`config.mk`:
```
export PLATFORM = ihp-sg13g2
export DESIGN_NAME = tc_array
export DESIGN_NICKNAME = d
export VERILOG_FILES = /design/src/rtl/tc_pkg.sv /design/src/rtl/tc_channel.sv /design/src/rtl/tc_array.sv
export SDC_FILE = /design/constraint.sdc
export NUM_CORES = 1
export LEC_CHECK = 0
export BUFFER_PORTS_ARGS = -buffer_cell sg13g2_buf_2
export CORE_MARGIN = 24
export CORE_UTILIZATION = 35
export CTS_CLUSTER_DIAMETER = 60
export DETAILED_ROUTE_END_ITERATION = 10
export HOLD_SLACK_MARGIN = 0.08
export PLACE_DENSITY_LB_ADDON = 0.05
export SYNTH_ARGS = -nofsm -noshare
export SYNTH_HDL_FRONTEND = slang
export SYNTH_SLANG_ARGS = --single-unit
```
`constraint.sdc`:
```
create_clock -name clk -period 2.9 [get_ports clk]
set_clock_uncertainty 0.15 [all_clocks]
set_input_delay 0.145 -clock clk [delete_from_list [all_inputs] [get_ports clk]]
set_output_delay 0.145 -clock clk [all_outputs]
set_load 0.05 [all_outputs]
```
`src/rtl/tc_pkg.sv`:
```
// Shared types and constants for the timer/counter array.
// State encoding, register offsets, CTRL bit positions and mode codes.
package tc_pkg;

    typedef enum logic [1:0] {
        IDLE,
        LOAD,
        CNT,
        EXP
    } tc_state_e;

    localparam logic [1:0] REG_CTRL   = 2'd0;
    localparam logic [1:0] REG_PRESET = 2'd1;
    localparam logic [1:0] REG_COUNT  = 2'd2;
    localparam logic [1:0] REG_STATUS = 2'd3;

    localparam int CTRL_EN       = 0;
    localparam int CTRL_MODE_LSB = 1;
    localparam int CTRL_IM       = 3;
    localparam int CTRL_PSC_LSB  = 16;

    localparam logic [1:0] MODE_ONESHOT = 2'd0;
    localparam logic [1:0] MODE_RELOAD  = 2'd1;
    localparam logic [1:0] MODE_FREE    = 2'd2;

endpackage

```
`src/rtl/tc_channel.sv`:
```
// One timer channel: CTRL/PRESET/COUNT/STATUS registers,
// prescaler and the IDLE/LOAD/CNT/EXP sequencer.
module tc_channel #(
    parameter int CNT_W = 32,
    parameter int PSC_W = 8
) (
    input  logic        clk,
    input  logic        reset,
    input  logic        we,
    input  logic [1:0]  reg_sel,
    input  logic [3:0]  be,
    input  logic [31:0] din,
    output logic [31:0] rdata,
    output logic        irq
);
    import tc_pkg::*;

    tc_state_e        state_q, state_d;
    logic             en_q, en_d;
    logic [1:0]       mode_q, mode_d;
    logic             im_q, im_d;
    logic [PSC_W-1:0] psc_q, psc_d;
    logic [CNT_W-1:0] preset_q, preset_d;
    logic [CNT_W-1:0] count_q, count_d;
    logic [PSC_W-1:0] psc_cnt_q, psc_cnt_d;
    logic             pend_q, pend_d;

    logic [31:0] wmask;
    logic [31:0] ctrl_img, ctrl_new;
    logic [31:0] preset_img, preset_new;
    logic        tick;
    logic        unused_ok;

    assign wmask = {{8{be[3]}}, {8{be[2]}}, {8{be[1]}}, {8{be[0]}}};

    always_comb begin
        ctrl_img = '0;
        ctrl_img[CTRL_EN] = en_q;
        ctrl_img[CTRL_MODE_LSB +: 2] = mode_q;
        ctrl_img[CTRL_IM] = im_q;
        ctrl_img[CTRL_PSC_LSB +: PSC_W] = psc_q;
        preset_img = '0;
        preset_img[CNT_W-1:0] = preset_q;
    end

    assign ctrl_new   = (ctrl_img & ~wmask) | (din & wmask);
    assign preset_new = (preset_img & ~wmask) | (din & wmask);
    assign tick       = (state_q == CNT) && (psc_cnt_q == psc_q);
    assign unused_ok  = ^{ctrl_new, preset_new};

    always_comb begin
        state_d   = state_q;
        en_d      = en_q;
        mode_d    = mode_q;
        im_d      = im_q;
        psc_d     = psc_q;
        preset_d  = preset_q;
        count_d   = count_q;
        psc_cnt_d = psc_cnt_q;
        pend_d    = pend_q;

        // Any CTRL write also drops a pending interrupt
        if (we && reg_sel == REG_CTRL) begin
            en_d   = ctrl_new[CTRL_EN];
            mode_d = ctrl_new[CTRL_MODE_LSB +: 2];
            im_d   = ctrl_new[CTRL_IM];
            psc_d  = ctrl_new[CTRL_PSC_LSB +: PSC_W];
            pend_d = 1'b0;
        end
        if (we && reg_sel == REG_PRESET) begin
            preset_d = preset_new[CNT_W-1:0];
        end
        if (we && reg_sel == REG_STATUS && be[0] && din[0]) begin
            pend_d = 1'b0;
        end

        unique case (state_q)
            IDLE: begin
                if (en_q) state_d = LOAD;
            end
            LOAD: begin
                count_d   = preset_q;
                psc_cnt_d = '0;
                state_d   = (preset_q == '0) ? EXP : CNT;
            end
            CNT: begin
                if (!en_q) begin
                    state_d = IDLE;
                end else if (tick) begin
                    psc_cnt_d = '0;
                    count_d   = count_q - 1'b1;
                    if (count_q == CNT_W'(1)) state_d = EXP;
                end else begin
                    psc_cnt_d = psc_cnt_q + 1'b1;
                end
            end
            EXP: begin
                // Expiry sets PEND after any clear above, so set wins
                pend_d    = 1'b1;
                psc_cnt_d = '0;
                unique case (mode_q)
                    MODE_RELOAD: state_d = LOAD;
                    MODE_FREE: begin
                        count_d = '1;
                        state_d = CNT;
                    end
                    MODE_ONESHOT, 2'b11: begin
                        en_d    = 1'b0;
                        state_d = IDLE;
                    end
                endcase
            end
        endcase
    end

    always_ff @(posedge clk) begin
        if (!reset) begin
            state_q   <= IDLE;
            en_q      <= 1'b0;
            mode_q    <= '0;
            im_q      <= 1'b0;
            psc_q     <= '0;
            preset_q  <= '0;
            count_q   <= '0;
            psc_cnt_q <= '0;
            pend_q    <= 1'b0;
        end else begin
            state_q   <= state_d;
            en_q      <= en_d;
            mode_q    <= mode_d;
            im_q      <= im_d;
            psc_q     <= psc_d;
            preset_q  <= preset_d;
            count_q   <= count_d;
            psc_cnt_q <= psc_cnt_d;
            pend_q    <= pend_d;
        end
    end

    always_comb begin
        rdata = '0;
        unique case (reg_sel)
            REG_CTRL:   rdata = ctrl_img;
            REG_PRESET: rdata = preset_img;
            REG_COUNT:  rdata[CNT_W-1:0] = count_q;
            REG_STATUS: rdata[1:0] = {state_q == CNT, pend_q};
        endcase
    end

    assign irq = pend_q & im_q;

endmodule

```
`src/rtl/tc_array.sv`:
```
// N_CH timer channels behind one word-addressed register window,
// with per-channel write decode, read mux and interrupt aggregation.
module tc_array #(
    parameter  int N_CH    = 2,
    parameter  int CNT_W   = 32,
    parameter  int PSC_W   = 8,
    localparam int CH_BITS = (N_CH > 1) ? $clog2(N_CH) : 1
) (
    input  logic               clk,
    input  logic               reset,
    input  logic [CH_BITS+1:0] addr,
    input  logic               we,
    input  logic [3:0]         be,
    input  logic [31:0]        din,
    output logic [31:0]        dout,
    output logic [N_CH-1:0]    irq,
    output logic               irq_any
);
    import tc_pkg::*;

    logic [CH_BITS-1:0] ch_sel;
    logic [1:0]         reg_sel;
    logic [31:0]        rd [N_CH];

    assign ch_sel  = addr[CH_BITS+1:2];
    assign reg_sel = addr[1:0];

    for (genvar g = 0; g < N_CH; g++) begin : g_ch
        tc_channel #(
            .CNT_W(CNT_W),
            .PSC_W(PSC_W)
        ) u_ch (
            .clk    (clk),
            .reset  (reset),
            .we     (we && (ch_sel == CH_BITS'(g))),
            .reg_sel(reg_sel),
            .be     (be),
            .din    (din),
            .rdata  (rd[g]),
            .irq    (irq[g])
        );
    end

    // Unpopulated channel slots read as zero
    always_comb begin
        dout = '0;
        for (int i = 0; i < N_CH; i++) begin
            if (ch_sel == CH_BITS'(i)) dout = rd[i];
        end
    end

    assign irq_any = |irq;

endmodule

```
[Word level (Yosys, flattened, before mapping)]
Cells that the tools add are included.
Operators by class
  add/subtract/negate cells: 4
  eq/ne operators: 31
  mux-type cells: 45
  bitwise logic cells: 13
  reductions and logical operators: 38
Operator list (count)
  $mux 32: 7
  $pmux 32 s3: 2
  $pmux 30 s3: 2
  $and 32x32->32: 3
  $eq 32x1->1 const B: 2
  $logic_not 32->1: 2
  $or 32x32->32: 2
  $sub 32x1->32 const B: 2
  $and 24x24->24: 2
  $or 24x24->24: 2
  $mux 8: 4
  $not 32->32: 1
  $pmux 2 s4: 4
  $pmux 8 s2: 2
  $eq 2x2->1 const B: 10
  $add 8x1->8 const B: 2
  $eq 8x8->1: 2
  $mux 2: 8
  $ne 2x1->1 const B: 8
  $logic_and 1x1->1: 14
  $mux 1: 14
  $ne 3x3->1 const B: 4
  $pmux 2 s3: 2
  $reduce_bool 3->1: 4
  9 further kinds: 26
Storage, ports and cells
  register bits after elaboration: 174
  input bits: 42
  output and inout bits: 35
  logic and storage cells: 149

[Logic depth before layout (Yosys ltp)]
Gate-level depths: netlist of run 1.
  depth after elaboration: 7
  depth in mapped cells: 11
  mapped depth without buffers: 6

[Cells and area by module]
Synthesis of run 1 repeated with hierarchy kept, for this count alone.
Second synthesis, totals
  cell total of the unflattened synthesis: 1400
  area, all modules: 20261.6 um2
By module, submodules not included
  tc_channel at g_ch[1].u_ch: times used 1, cells an instance 682, area each 9771.6 um2, sequential area each 4262.0 um2
  tc_channel at g_ch[0].u_ch: times used 1, cells an instance 679, area each 9693.5 um2, sequential area each 4262.0 um2
  tc_array: times used 1, cells an instance 39, area each 796.5 um2, sequential area each 0.0 um2

[Least setup slack after synthesis of run 1]
No wires, ideal clock.
  kind: input-to-output
  start: input port addr[1]
  end: output port dout[30]
  data arrival time: 1.254 ns
  required time: 2.605 ns
  path slack: 1.351 ns
  stages: 6
  buffers on the path: 3
  cell sequence: buf_1 > buf_1 > buf_1 > nor2b_1 > a221oi_1 > a21oi_1
On the way
  cells in the longest elaborated chain, start to end: 3
  elaborated cells between the ends (all ways): 6
  classes of those cells: eq/ne: 2; mux: 3; reduce/logical: 1
Ends and longest elaborated chain
  start: declaration: RTL line tc_array.sv:11  | input logic [CH_BITS+1:0] addr,
  $eq 2x2->1 (tied with other cells): RTL line tc_channel.sv:142  | unique case (reg_sel)
  $pmux 30 s3: RTL line tc_channel.sv:142
  $mux 32 (*): RTL line tc_array.sv:48  | if (ch_sel == CH_BITS'(i)) dout = rd[i];
  end: declaration: RTL line tc_array.sv:15  | output logic [31:0] dout,
Mark *: on every way between the ends. The rest lies on a longest branch, timed or not.

[Final worst setup path of run 1]
  start: input port addr[1]
  end: register g_ch[1].u_ch.preset_q[8]
On the way
  cells in the longest elaborated chain, start to end: 2
Ends and longest elaborated chain
  $eq 2x1->1: RTL line tc_channel.sv:70  | if (we && reg_sel == REG_PRESET) begin
  $logic_and 1x1->1: RTL line tc_channel.sv:70
  end signal: assignment: RTL line tc_channel.sv:133  | preset_q <= preset_d;
  end: declaration: RTL line tc_channel.sv:23  | logic [CNT_W-1:0] preset_q, preset_d;
No other way between the ends.
A chain may end at the register's enable or synchronous reset.

==> results of run 1 <==
-- sequential cells by signal (all words and copies together) (netlist names) --
| signal | flops |
|---|---|
| g_ch.u_ch.count_q | 64 |
| g_ch.u_ch.en_q | 2 |
| g_ch.u_ch.im_q | 2 |
| g_ch.u_ch.mode_q | 4 |
| g_ch.u_ch.pend_q | 2 |
| g_ch.u_ch.preset_img | 64 |
| g_ch.u_ch.psc_cnt_q | 16 |
| g_ch.u_ch.psc_q | 16 |
| g_ch.u_ch.state_q | 4 |
-- per-layer routing --
metal   wire length [um]  track usage [%]
Metal5                38                0
Metal2             28200             21.0
Metal4              1880            0.360
Metal3             25600             14.7
-- synthesized netlist by cell type --
master	count
a21oi_1	183
nand2_1	178
dfrbpq_1	174
o21ai_1	138
nand2b_1	94
buf_1	75
nor2_1	71
mux2_1	46
and2_1	37
inv_1	36
buf_2	33
a221oi_1	31
nand3_1	31
nor4_1	28
or2_1	27
nand4_1	24
nor3_1	20
buf_4	18
a21o_1	17
xor2_1	16
nor2b_1	14
xnor2_1	12
a22oi_1	11
and4_1	10
nand3b_1	8
nor4_2	6
or3_1	6
or4_1	6
and3_1	5
buf_8	4
mux4_1	4
nor2_2	2
a21oi_2	1
nand2b_2	1
tiehi	1
-- per-stage QoR --
stage / hold slack (ns) / area, um2 / util, %
CTS: 0.145 / 24200 / 43.2
floorplan: 0.0968 / 21300 / -
detailed placement: 0.161 / 21700 / 38.7
finish: 0.162 / 24200 / 43.2
global placement: 0.163 / 21700 / 38.7
global route: 0.155 / 24200 / 43.2
-- worst max path at each step --
stage | startpoint | to | slack, ns | cells past startpoint
2_1_floorplan | addr[1] | dout[30] | 1.35 | 6
3_3_place_gp | g_ch[1].u_ch.psc_cnt_q[0]$_SDFFE_PN0P_ | g_ch[1].u_ch.count_q[29]$_SDFFE_PN0P_ | 0.70 | 8
3_5_place_dp | g_ch[1].u_ch.psc_cnt_q[0]$_SDFFE_PN0P_ | g_ch[1].u_ch.count_q[29]$_SDFFE_PN0P_ | 0.66 | 8
4_1_cts | addr[2] | dout[16] | 0.56 | 10
5_1_grt | addr[2] | dout[18] | 0.41 | 10
6_report | addr[1] | g_ch[1].u_ch.preset_img[8]$_SDFFE_PN0P_ | 0.53 | 11
-- critical path: stages --
cell and delay (ns):
dlygate4sd3_1 0.36, buf_2 0.10, nor2_1 0.15, buf_1 0.19
and3_1 0.31, and2_1 0.16, buf_1 0.14, nand2_1 0.07
dlygate4sd3_1 0.39, a21oi_1 0.07, dlygate4sd3_1 0.39
-- power by group --
part | switching (mW) | total, mW | internal, mW
clock | 0.857 | 2.51 | 1.65
combinational | 0.262 | 0.415 | 0.153
sequential | 0.0250 | 3.31 | 3.28
total | 1.14 | 6.24 | 5.09
-- cell families (layout without fill, tap and decap cells) --
kind of cell	count (synthesis)	after routing
other cells	1	174
mux	50	50
buf+inv	166	349
xor+xnor	28	28
compound gates	381	381
flops	174	174
simple gates	568	568
-- layout make-up --
type	instances	area, um2
Multi-Input combinational cell	1027	10100
Inverter	36	196
Tie cell	174	1260
Clock inverter	14	76.2
Timing Repair Buffer	250	2470
Clock buffer	49	1500
Fill cell	3528	31800
Sequential cell	174	8520
==> results.json, run 1 <==
{
  "seq_area_frac_synth_pct": 42.5,
  "layout-drive-gt1-share_pct": 8.00,
  "syn_to_final_growth_pct": 20.5,
  "r2r_start": "g_ch[1].u_ch.psc_cnt_q[0]$_SDFFE_PN0P_",
  "hold_depth": 2,
  "fin_crit_ns": 2.37,
  "synth_compound_area_share_pct": 18.5,
  "ys_ff_latch": 174,
  "rsz0062_at_grt": "false",
  "pre_cts_ws_ns": 0.662,
  "die_x_um": 287,
  "diodes": 0,
  "violations": "max-fanout violations",
  "synth_comb_area_leader": "simple AND/OR/NAND/NOR gates",
  "setup_viol_count_final": 0,
  "grt_pass1_vias": 10900,
  "grt_max_degree": 17,
  "clk_latency_ns": 0.38,
  "yosys-top-cells-area": "dfrbpq_1 (42%), a21oi_1 (8.3%), nand2_1 (6.4%), o21ai_1 (6.2%), nand2b_1 (4.2%)",
  "cts_buffers": 49,
  "cts_tree": "built",
  "cts.path.max_buffers": 3,
  "gp_congestion": 0.501,
  "synth-xor-area-share_pct": 2.03,
  "min-delay-start": "g_ch[0].u_ch.count_q[29]$_SDFFE_PN0P_",
  "fmax_mhz": 423,
  "maxCapViolCount": 0,
  "min_to": "g_ch[0].u_ch.count_q[29]$_SDFFE_PN0P_",
  "yosys.cell_types.count": 35,
  "fin_nets": 1754,
  "nWellTaps": 0,
  "endpoint_kind": "register",
  "wl_per_cell_um": 32.3,
  "arrival_ns": 2.48,
  "r2r_cells": 8,
  "r2r_end": "g_ch[1].u_ch.count_q[29]$_SDFFE_PN0P_",
  "vdd_drop_max_mv": 8.82,
  "antenna_found_initial": 0,
  "critPathKind": "input pin to register",
  "cp_max_fo": 7,
  "outcome": "finished with violations",
  "dieArea_um2": 82600,
  "clkTransAtPathRegs_ns": 0.03,
  "ys_warn_count": 1,
  "min_path_type": "register to register",
  "cts-htree-levels": 5,
  "synth.avg_cell_area_um2": 14.7,
  "tightest_slew_ns": 0.515,
  "critPathLaunchType": "input pin",
  "final_cell_mix": "a21oi_1 (183), nand2_1 (178), dfrbpq_1 (174), tiehi (174), o21ai_1 (138)",
  "avgViaCountPerCell": 6.19,
  "synth_top_area_share_pct": 42.5,
  "io_buffers": 76,
  "hold_buffers": 56,
  "final.setup.tns_ns": 0,
  "hpwl_um": 43800,
  "critPathRequiredTime_ns": 3.01,
  "grt_usage_pct": 8.86,
  "cts_num_sinks": 174,
  "ant_nets": 0,
  "drtIter0Drc": 529,
  "globalRouteOverflowTotal": 0,
  "cts_resized": 0,
  "finalCritPeriodShare_pct": 81.6,
  "instances_no_fill": 1724,
  "rows": 62,
  "vias": 10700,
  "first_pass_iters": 5,
  "drc": 0,
  "ios": 77,
  "slew_violations": 0,
  "finalPower_mw": 6.24,
  "reg2reg_slack_ns": 0.64,
  "initial_core_util_pct": 35.8,
  "drv_fanout": 1,
  "postSynthCellCount": 1368,
  "synth_top_cell_by_area": "dfrbpq_1",
  "synth_mux_area_share_pct": 4.92,
  "dp.cells": 1605,
  "power_density_nw_per_um2": 258,
  "synthSimpleGateAreaFrac_pct": 25.1,
  "leakagePower_nw": 2090,
  "cts_setup_buffers": 0,
  "slew_headroom_pct": 79.5,
  "mappedNetlistArea_um2": 20100,
  "wirelength_um": 55700,
  "final_common_cell": "a21oi_1",
  "grt_pass1_wl_um": 82900,
  "setup_slack_ns": 0.534,
  "die_y_um": 287,
  "cts_root_buffer": "buf_8",
  "finalHoldViolations": 0,
  "coreArea_um2": 56000
}
Power figures use the tool's default switching activity.
==> run 2: changes to the inputs <==
- ABC_AREA: not set -> 1
- clock period: 2.9 -> 2.2 ns (I/O delays scaled with it)
==> run 2 against run 1 <==
Compared with the run above: the flow still finishes with violations (max-fanout violations); wire length rose by 0.96%; worst hold slack got worse by 0.0082 ns; register-to-register slack got worse by 0.36 ns; sequential power rose by 32%; non-clock buffer count rose by 19; sequential share of layout area fell by 0.17 points; die area fell by 2.0%; combinational power rose by 76%; utilization rose by 1.5 points; synthesized cell count rose by 9.7%; largest power group unchanged; flip-flop and latch count did not move; area after synthesis fell by 2.5%; largest cell class unchanged.
==> results.json, run 2 <==
{
  "outcome": "finished with violations",
  "violations": "max-fanout violations",
  "first_pass_iters": 5,
  "postSynthCellCount": 1501,
  "cts_root_buffer": "buf_8",
  "wl_per_cell_um": 29.3,
  "ant_nets": 0,
  "grt_max_degree": 17,
  "fin_crit_ns": 2.05,
  "route.metal4.wl_um": 1900,
  "synthSimpleGateAreaFrac_pct": 27.0,
  "grt_usage_pct": 9.05,
  "clk_latency_ns": 0.37,
  "ios": 77,
  "leakagePower_nw": 1970,
  "globalRouteOverflowTotal": 0,
  "finalHoldViolations": 0,
  "grt_pass1_vias": 11200,
  "nWellTaps": 0,
  "cts_buffers": 49,
  "setup_slack_ns": 0.146,
  "rsz0062_at_grt": "false",
  "cts_num_sinks": 174,
  "slew_violations": 0,
  "routed-wl-metal3_um": 25300,
  "path_common_cell": "dlygate4sd3_1",
  "drv_fanout": 1,
  "maxCapViolCount": 0,
  "rows": 61,
  "cp_max_fo": 7,
  "grt_pass1_wl_um": 83100,
  "drtIter0Drc": 580,
  "drc": 0,
  "critPathRequiredTime_ns": 2.30,
  "synth.most_common_cell": "nand2_1",
  "wirelength_um": 56300,
  "yosys-top-cells-count": "nand2_1 (308), a21oi_1 (198), dfrbpq_1 (174)",
  "synth_top_cell_by_area": "dfrbpq_1",
  "synthFlopType": "dfrbpq_1",
  "slowest_delay_ns": 0.44,
  "slew_headroom_pct": 83.0,
  "setup_viol_count_final": 0,
  "vdd_drop_max_mv": 13.2,
  "synth_top_area_share_pct": 43.5,
  "arrival_ns": 2.15,
  "cts_tree": "built",
  "initial_core_util_pct": 36.0,
  "hpwl_um": 44600,
  "tightest_slew_ns": 0.425,
  "path_cells": "buf_2, dlygate4sd3_1, nor2_2, dlygate4sd3_1, inv_1, nor2_1, nand2_1, buf_1, o21ai_1, a21oi_1",
  "synth.avg_cell_area_um2": 13.0,
  "coreArea_um2": 54500,
  "ys_ff_latch": 174,
  "yosys-top-cells-area": "dfrbpq_1 (44%), nand2_1 (11%), a21oi_1 (9.2%), o21ai_1 (7.4%), nand3_1 (4.6%)",
  "vias": 11300,
  "clkTransAtPathRegs_ns": 0.03,
  "mappedNetlistArea_um2": 19600,
  "final_cell_mix": "nand2_1 (308), a21oi_1 (198), dfrbpq_1 (174), tiehi (174), inv_1 (171)",
  "ys_warn_count": 1,
  "synth_comb_area_leader": "simple AND/OR/NAND/NOR gates",
  "fmax_mhz": 487,
  "wl_metal2_um": 29100,
  "synth-xor-area-share_pct": 0.667,
  "synth_compound_area_share_pct": 19.9,
  "seq_area_frac_synth_pct": 43.5,
  "die_x_um": 285,
  "cp_slowest_cell": "dlygate4sd3_1",
  "finalCritPeriodShare_pct": 93.4,
  "cts-htree-levels": 5,
  "layout-drive-gt1-share_pct": 8.39,
  "fin_nets": 1949,
  "antenna_found_initial": 0,
  "critPathKind": "input pin to register",
  "endpoint_kind": "register",
  "syn_to_final_growth_pct": 24.1,
  "die_y_um": 285,
  "synth_mux_area_share_pct": 0,
  "final.setup.tns_ns": 0,
  "critPathLaunchType": "input pin",
  "diodes": 0,
  "io_buffers": 76,
  "dieArea_um2": 80900,
  "power_density_nw_per_um2": 346,
  "gp_congestion": 0.526,
  "min_path_type": "register to register",
  "cts.path.max_buffers": 3,
  "fin_hold_ws_ns": 0.154,
  "pre_cts_ws_ns": 0.307,
  "final_common_cell": "nand2_1",
  "avgViaCountPerCell": 5.91,
  "yosys.cell_types.count": 32
}
[run 2: per-layer routing]
layer	GRT usage [%]	vias up	part of all wire, %
Metal5	0	-	0.012
Metal3	14.6	278	45
Metal4	0.0370	2	3.4
Metal2	22.3	5233	52
Metal1	-	5821	-
[run 2: worst paths after layout]
path | slack [ns] | from | cells past startpoint | endpoint
worst min-delay path | 0.15 | g_ch[0].u_ch.im_q$_SDFFE_PN0P_ | 2 | g_ch[0].u_ch.im_q$_SDFFE_PN0P_
worst max-delay path | 0.15 | addr[1] | 10 | g_ch[1].u_ch.psc_q[2]$_SDFFE_PN0P_
worst min register to register | 0.15 | g_ch[0].u_ch.im_q$_SDFFE_PN0P_ | 2 | g_ch[0].u_ch.im_q$_SDFFE_PN0P_
worst max register to register | 0.28 | g_ch[0].u_ch.state_q[1]$_SDFFE_PN0P_ | 10 | g_ch[0].u_ch.count_q[8]$_SDFFE_PN0P_
[run 2: what timing repair did]
item                                    in CTS  in global routing
hold endpoints to repair                    95                  0
hold buffers                                62                  0
setup buffers                                0                  6
endpoints found under the setup margin       0                  6
gates resized for setup                      0                  1
[run 2: area by class of cell]
class	count	area, um2
Tie cell	174	1260
Sequential cell	174	8520
Fill cell	3528	30200
Clock buffer	49	1500
Timing Repair Buffer	269	2710
Inverter	161	898
Multi-Input combinational cell	1078	9320
Clock inverter	14	76.2
[run 2: stage by stage]
| stage | util, % | cell area [um2] | cells | power (mW) |
|---|---|---|---|---|
| 6_report | 44.6 | 24300 | 1919 | 8.42 |
| 2_1_floorplan | - | 20800 | 1674 | 4.83 |
| 3_3_place_gp | 39.7 | 21600 | 1788 | 5.07 |
| 4_1_cts | 44.5 | 24200 | 1913 | 8.45 |
| 3_5_place_dp | 39.7 | 21600 | 1788 | 5.07 |
| 5_1_grt | 44.6 | 24300 | 1919 | 8.69 |
[run 2: power breakdown]
part | internal (mW) | switching (mW)
logic | 0.233 | 0.495
clock network | 2.18 | 1.14
registers | 4.34 | 0.0267
total | 6.75 | 1.66
[run 2: kinds of logic (layout without fill, tap and decap cells)]
logic type	after synthesis	count (layout)
AND/OR/NAND/NOR	653	653
AO/OA/AOI/OAI	416	416
buffers and inverters	248	493
flip-flops	174	174
XOR/XNOR	9	9
other	1	174
[run 2: worst max-delay path: cells and delay by family]
family / cells / cell delay [ns]
buffers and inverters: 5 / 1.16
AOI/OAI and AO/OA: 2 / 0.19
and+or+nand+nor: 3 / 0.70
==> run 3: changes to the inputs <==
- CORE_UTILIZATION: 35 -> 61
==> run 3 against run 2 <==
Compared with the run above: the flow still finishes with violations (max-fanout violations); register-to-register slack improved by 0.02 ns; worst setup slack got worse by 0.053 ns; flip-flop and latch count did not move; critical endpoint is now g_ch[1].u_ch.preset_img[8]$_SDFFE_PN0P_; largest cell class unchanged.
==> results.json, run 3 (synthesis results as in run 2) <==
{
  "syn_to_final_growth_pct": 23.9,
  "cts-htree-levels": 5,
  "clk_latency_ns": 0.38,
  "power_density_nw_per_um2": 345,
  "critPathRequiredTime_ns": 2.30,
  "final_cell_mix": "nand2_1 (306), a21oi_1 (198), dfrbpq_1 (174), tiehi (174), inv_1 (171)",
  "avgViaCountPerCell": 6.27,
  "fin_nets": 1947,
  "initial_core_util_pct": 62.9,
  "coreArea_um2": 31100,
  "rsz0062_at_grt": "false",
  "setup_slack_ns": 0.0932,
  "path_cells": "dlygate4sd3_1, buf_2, nand2_1, nor2_2, nand2_1, buf_1, o21ai_1, dlygate4sd3_1, a21oi_1, dlygate4sd3_1",
  "wirelength_um": 51900,
  "min_path_type": "input pin to register",
  "top_layer_used": "Metal5",
  "place_area_um2": 21600,
  "ios": 77,
  "crit_end": "g_ch[1].u_ch.preset_img[8]$_SDFFE_PN0P_",
  "slew_violations": 0,
  "dieArea_um2": 51600,
  "slowest_delay_ns": 0.39,
  "io_buffers": 76,
  "fin_crit_ns": 2.11,
  "route.metal4.wl_um": 4650,
  "setup_viol_count_final": 0,
  "vdd_drop_max_mv": 8.02,
  "crit_start": "we",
  "gp_congestion": 0.565,
  "fmax_mhz": 475,
  "diodes": 0,
  "finalHoldViolations": 0,
  "r2r_start": "g_ch[1].u_ch.state_q[1]$_SDFFE_PN0P_",
  "critPathKind": "input pin to register",
  "design_area_um2": 24200,
  "nWellTaps": 0,
  "tightest_slew_ns": 0.441,
  "final.setup.tns_ns": 0,
  "routed-wl-metal3_um": 22200,
  "final_common_cell": "nand2_1",
  "finalCritPeriodShare_pct": 95.8,
  "wl_metal2_um": 24900,
  "outcome": "finished with violations",
  "r2r_end": "g_ch[1].u_ch.count_q[24]$_SDFFE_PN0P_",
  "first_pass_iters": 5,
  "cts.path.max_buffers": 3,
  "min-delay-start": "addr[2]",
  "rows": 46,
  "cts_buffers": 49,
  "grt_max_degree": 17,
  "drtIter0Drc": 999,
  "violations": "max-fanout violations",
  "critPathLaunchType": "input pin",
  "clkTransAtPathRegs_ns": 0.03,
  "cp_slowest_cell": "dlygate4sd3_1",
  "reg2reg_slack_ns": 0.30,
  "leakagePower_nw": 569,
  "fin_hold_ws_ns": 0.129,
  "drv_fanout": 1,
  "hpwl_um": 39400,
  "maxCapViolCount": 0,
  "cts_num_sinks": 174,
  "drc": 0,
  "cp_max_fo": 6,
  "grt_pass1_vias": 11200,
  "die_x_um": 227,
  "arrival_ns": 2.21,
  "grt_pass1_wl_um": 78300,
  "layout-drive-gt1-share_pct": 8.19,
  "pre_cts_ws_ns": 0.372,
  "path_common_cell": "dlygate4sd3_1",
  "slew_headroom_pct": 82.4,
  "r2r_cells": 10,
  "grt_usage_pct": 13.2,
  "cts_root_buffer": "buf_8",
  "n_fill_cell": 1434,
  "ant_nets": 0,
  "endpoint_kind": "register",
  "instances_no_fill": 1917,
  "antenna_found_initial": 0,
  "vias": 12000,
  "dp.cells": 1791,
  "globalRouteOverflowTotal": 0,
  "cts_setup_buffers": 0,
  "cts_tree": "built",
  "die_y_um": 227,
  "wl_per_cell_um": 27.1
}
-- run 3: routing by layer --
metal / vias up / GRT usage (%)
Metal5: - / 0.0135
Metal2: 5529 / 33.0
Metal3: 670 / 20.1
Metal4: 16 / 1.18
Metal1: 5812 / -
-- run 3: report_power, final --
| part | internal (mW) | switching [mW] |
|---|---|---|
| clock | 2.18 | 1.09 |
| sequential | 4.34 | 0.0274 |
| combinational | 0.230 | 0.492 |
| total | 6.75 | 1.61 |
-- run 3: worst min-delay path by stage --
stage	to	slack, ns	cells past startpoint
2_1_floorplan	g_ch[0].u_ch.im_q$_SDFFE_PN0P_	0.1	2
3_3_place_gp	g_ch[1].u_ch.count_q[29]$_SDFFE_PN0P_	0.15	2
5_1_grt	g_ch[0].u_ch.pend_q$_SDFFE_PN0P_	0.11	5
4_1_cts	g_ch[0].u_ch.pend_q$_SDFFE_PN0P_	0.08	5
6_report	g_ch[0].u_ch.pend_q$_SDFFE_PN0P_	0.13	5
3_5_place_dp	g_ch[1].u_ch.count_q[29]$_SDFFE_PN0P_	0.15	2
-- run 3: critical path: cells and delay by family --
kind            cells  cell delay [ns]
compound gates      2             0.13
buf+inv             5             1.40
simple gates        3             0.58
-- run 3: what timing repair did --
action                                  CTS  global route
hold buffers                             63             0
endpoints found under the hold margin    98             0
endpoints found under the setup margin    0             4
resized for setup                         0             5
-- run 3: stage by stage --
step                      utilization (%)  total power [mW]
after detailed placement             69.5              5.04
final                                77.9              8.36
after global routing                 77.9              8.57
after floorplan                         -              4.83
after global placement               69.5              5.03
after CTS                            77.8              8.33
-- run 3: layout make-up --
cell class	instances	area [um2]	share of cell area [%]
Sequential cell	174	8520	35.2
Clock buffer	49	1500	6.20
Clock inverter	14	76.2	0.314
Inverter	161	898	3.70
Tie cell	174	1260	5.21
Timing Repair Buffer	267	2650	10.9
Multi-Input combinational cell	1078	9330	38.5
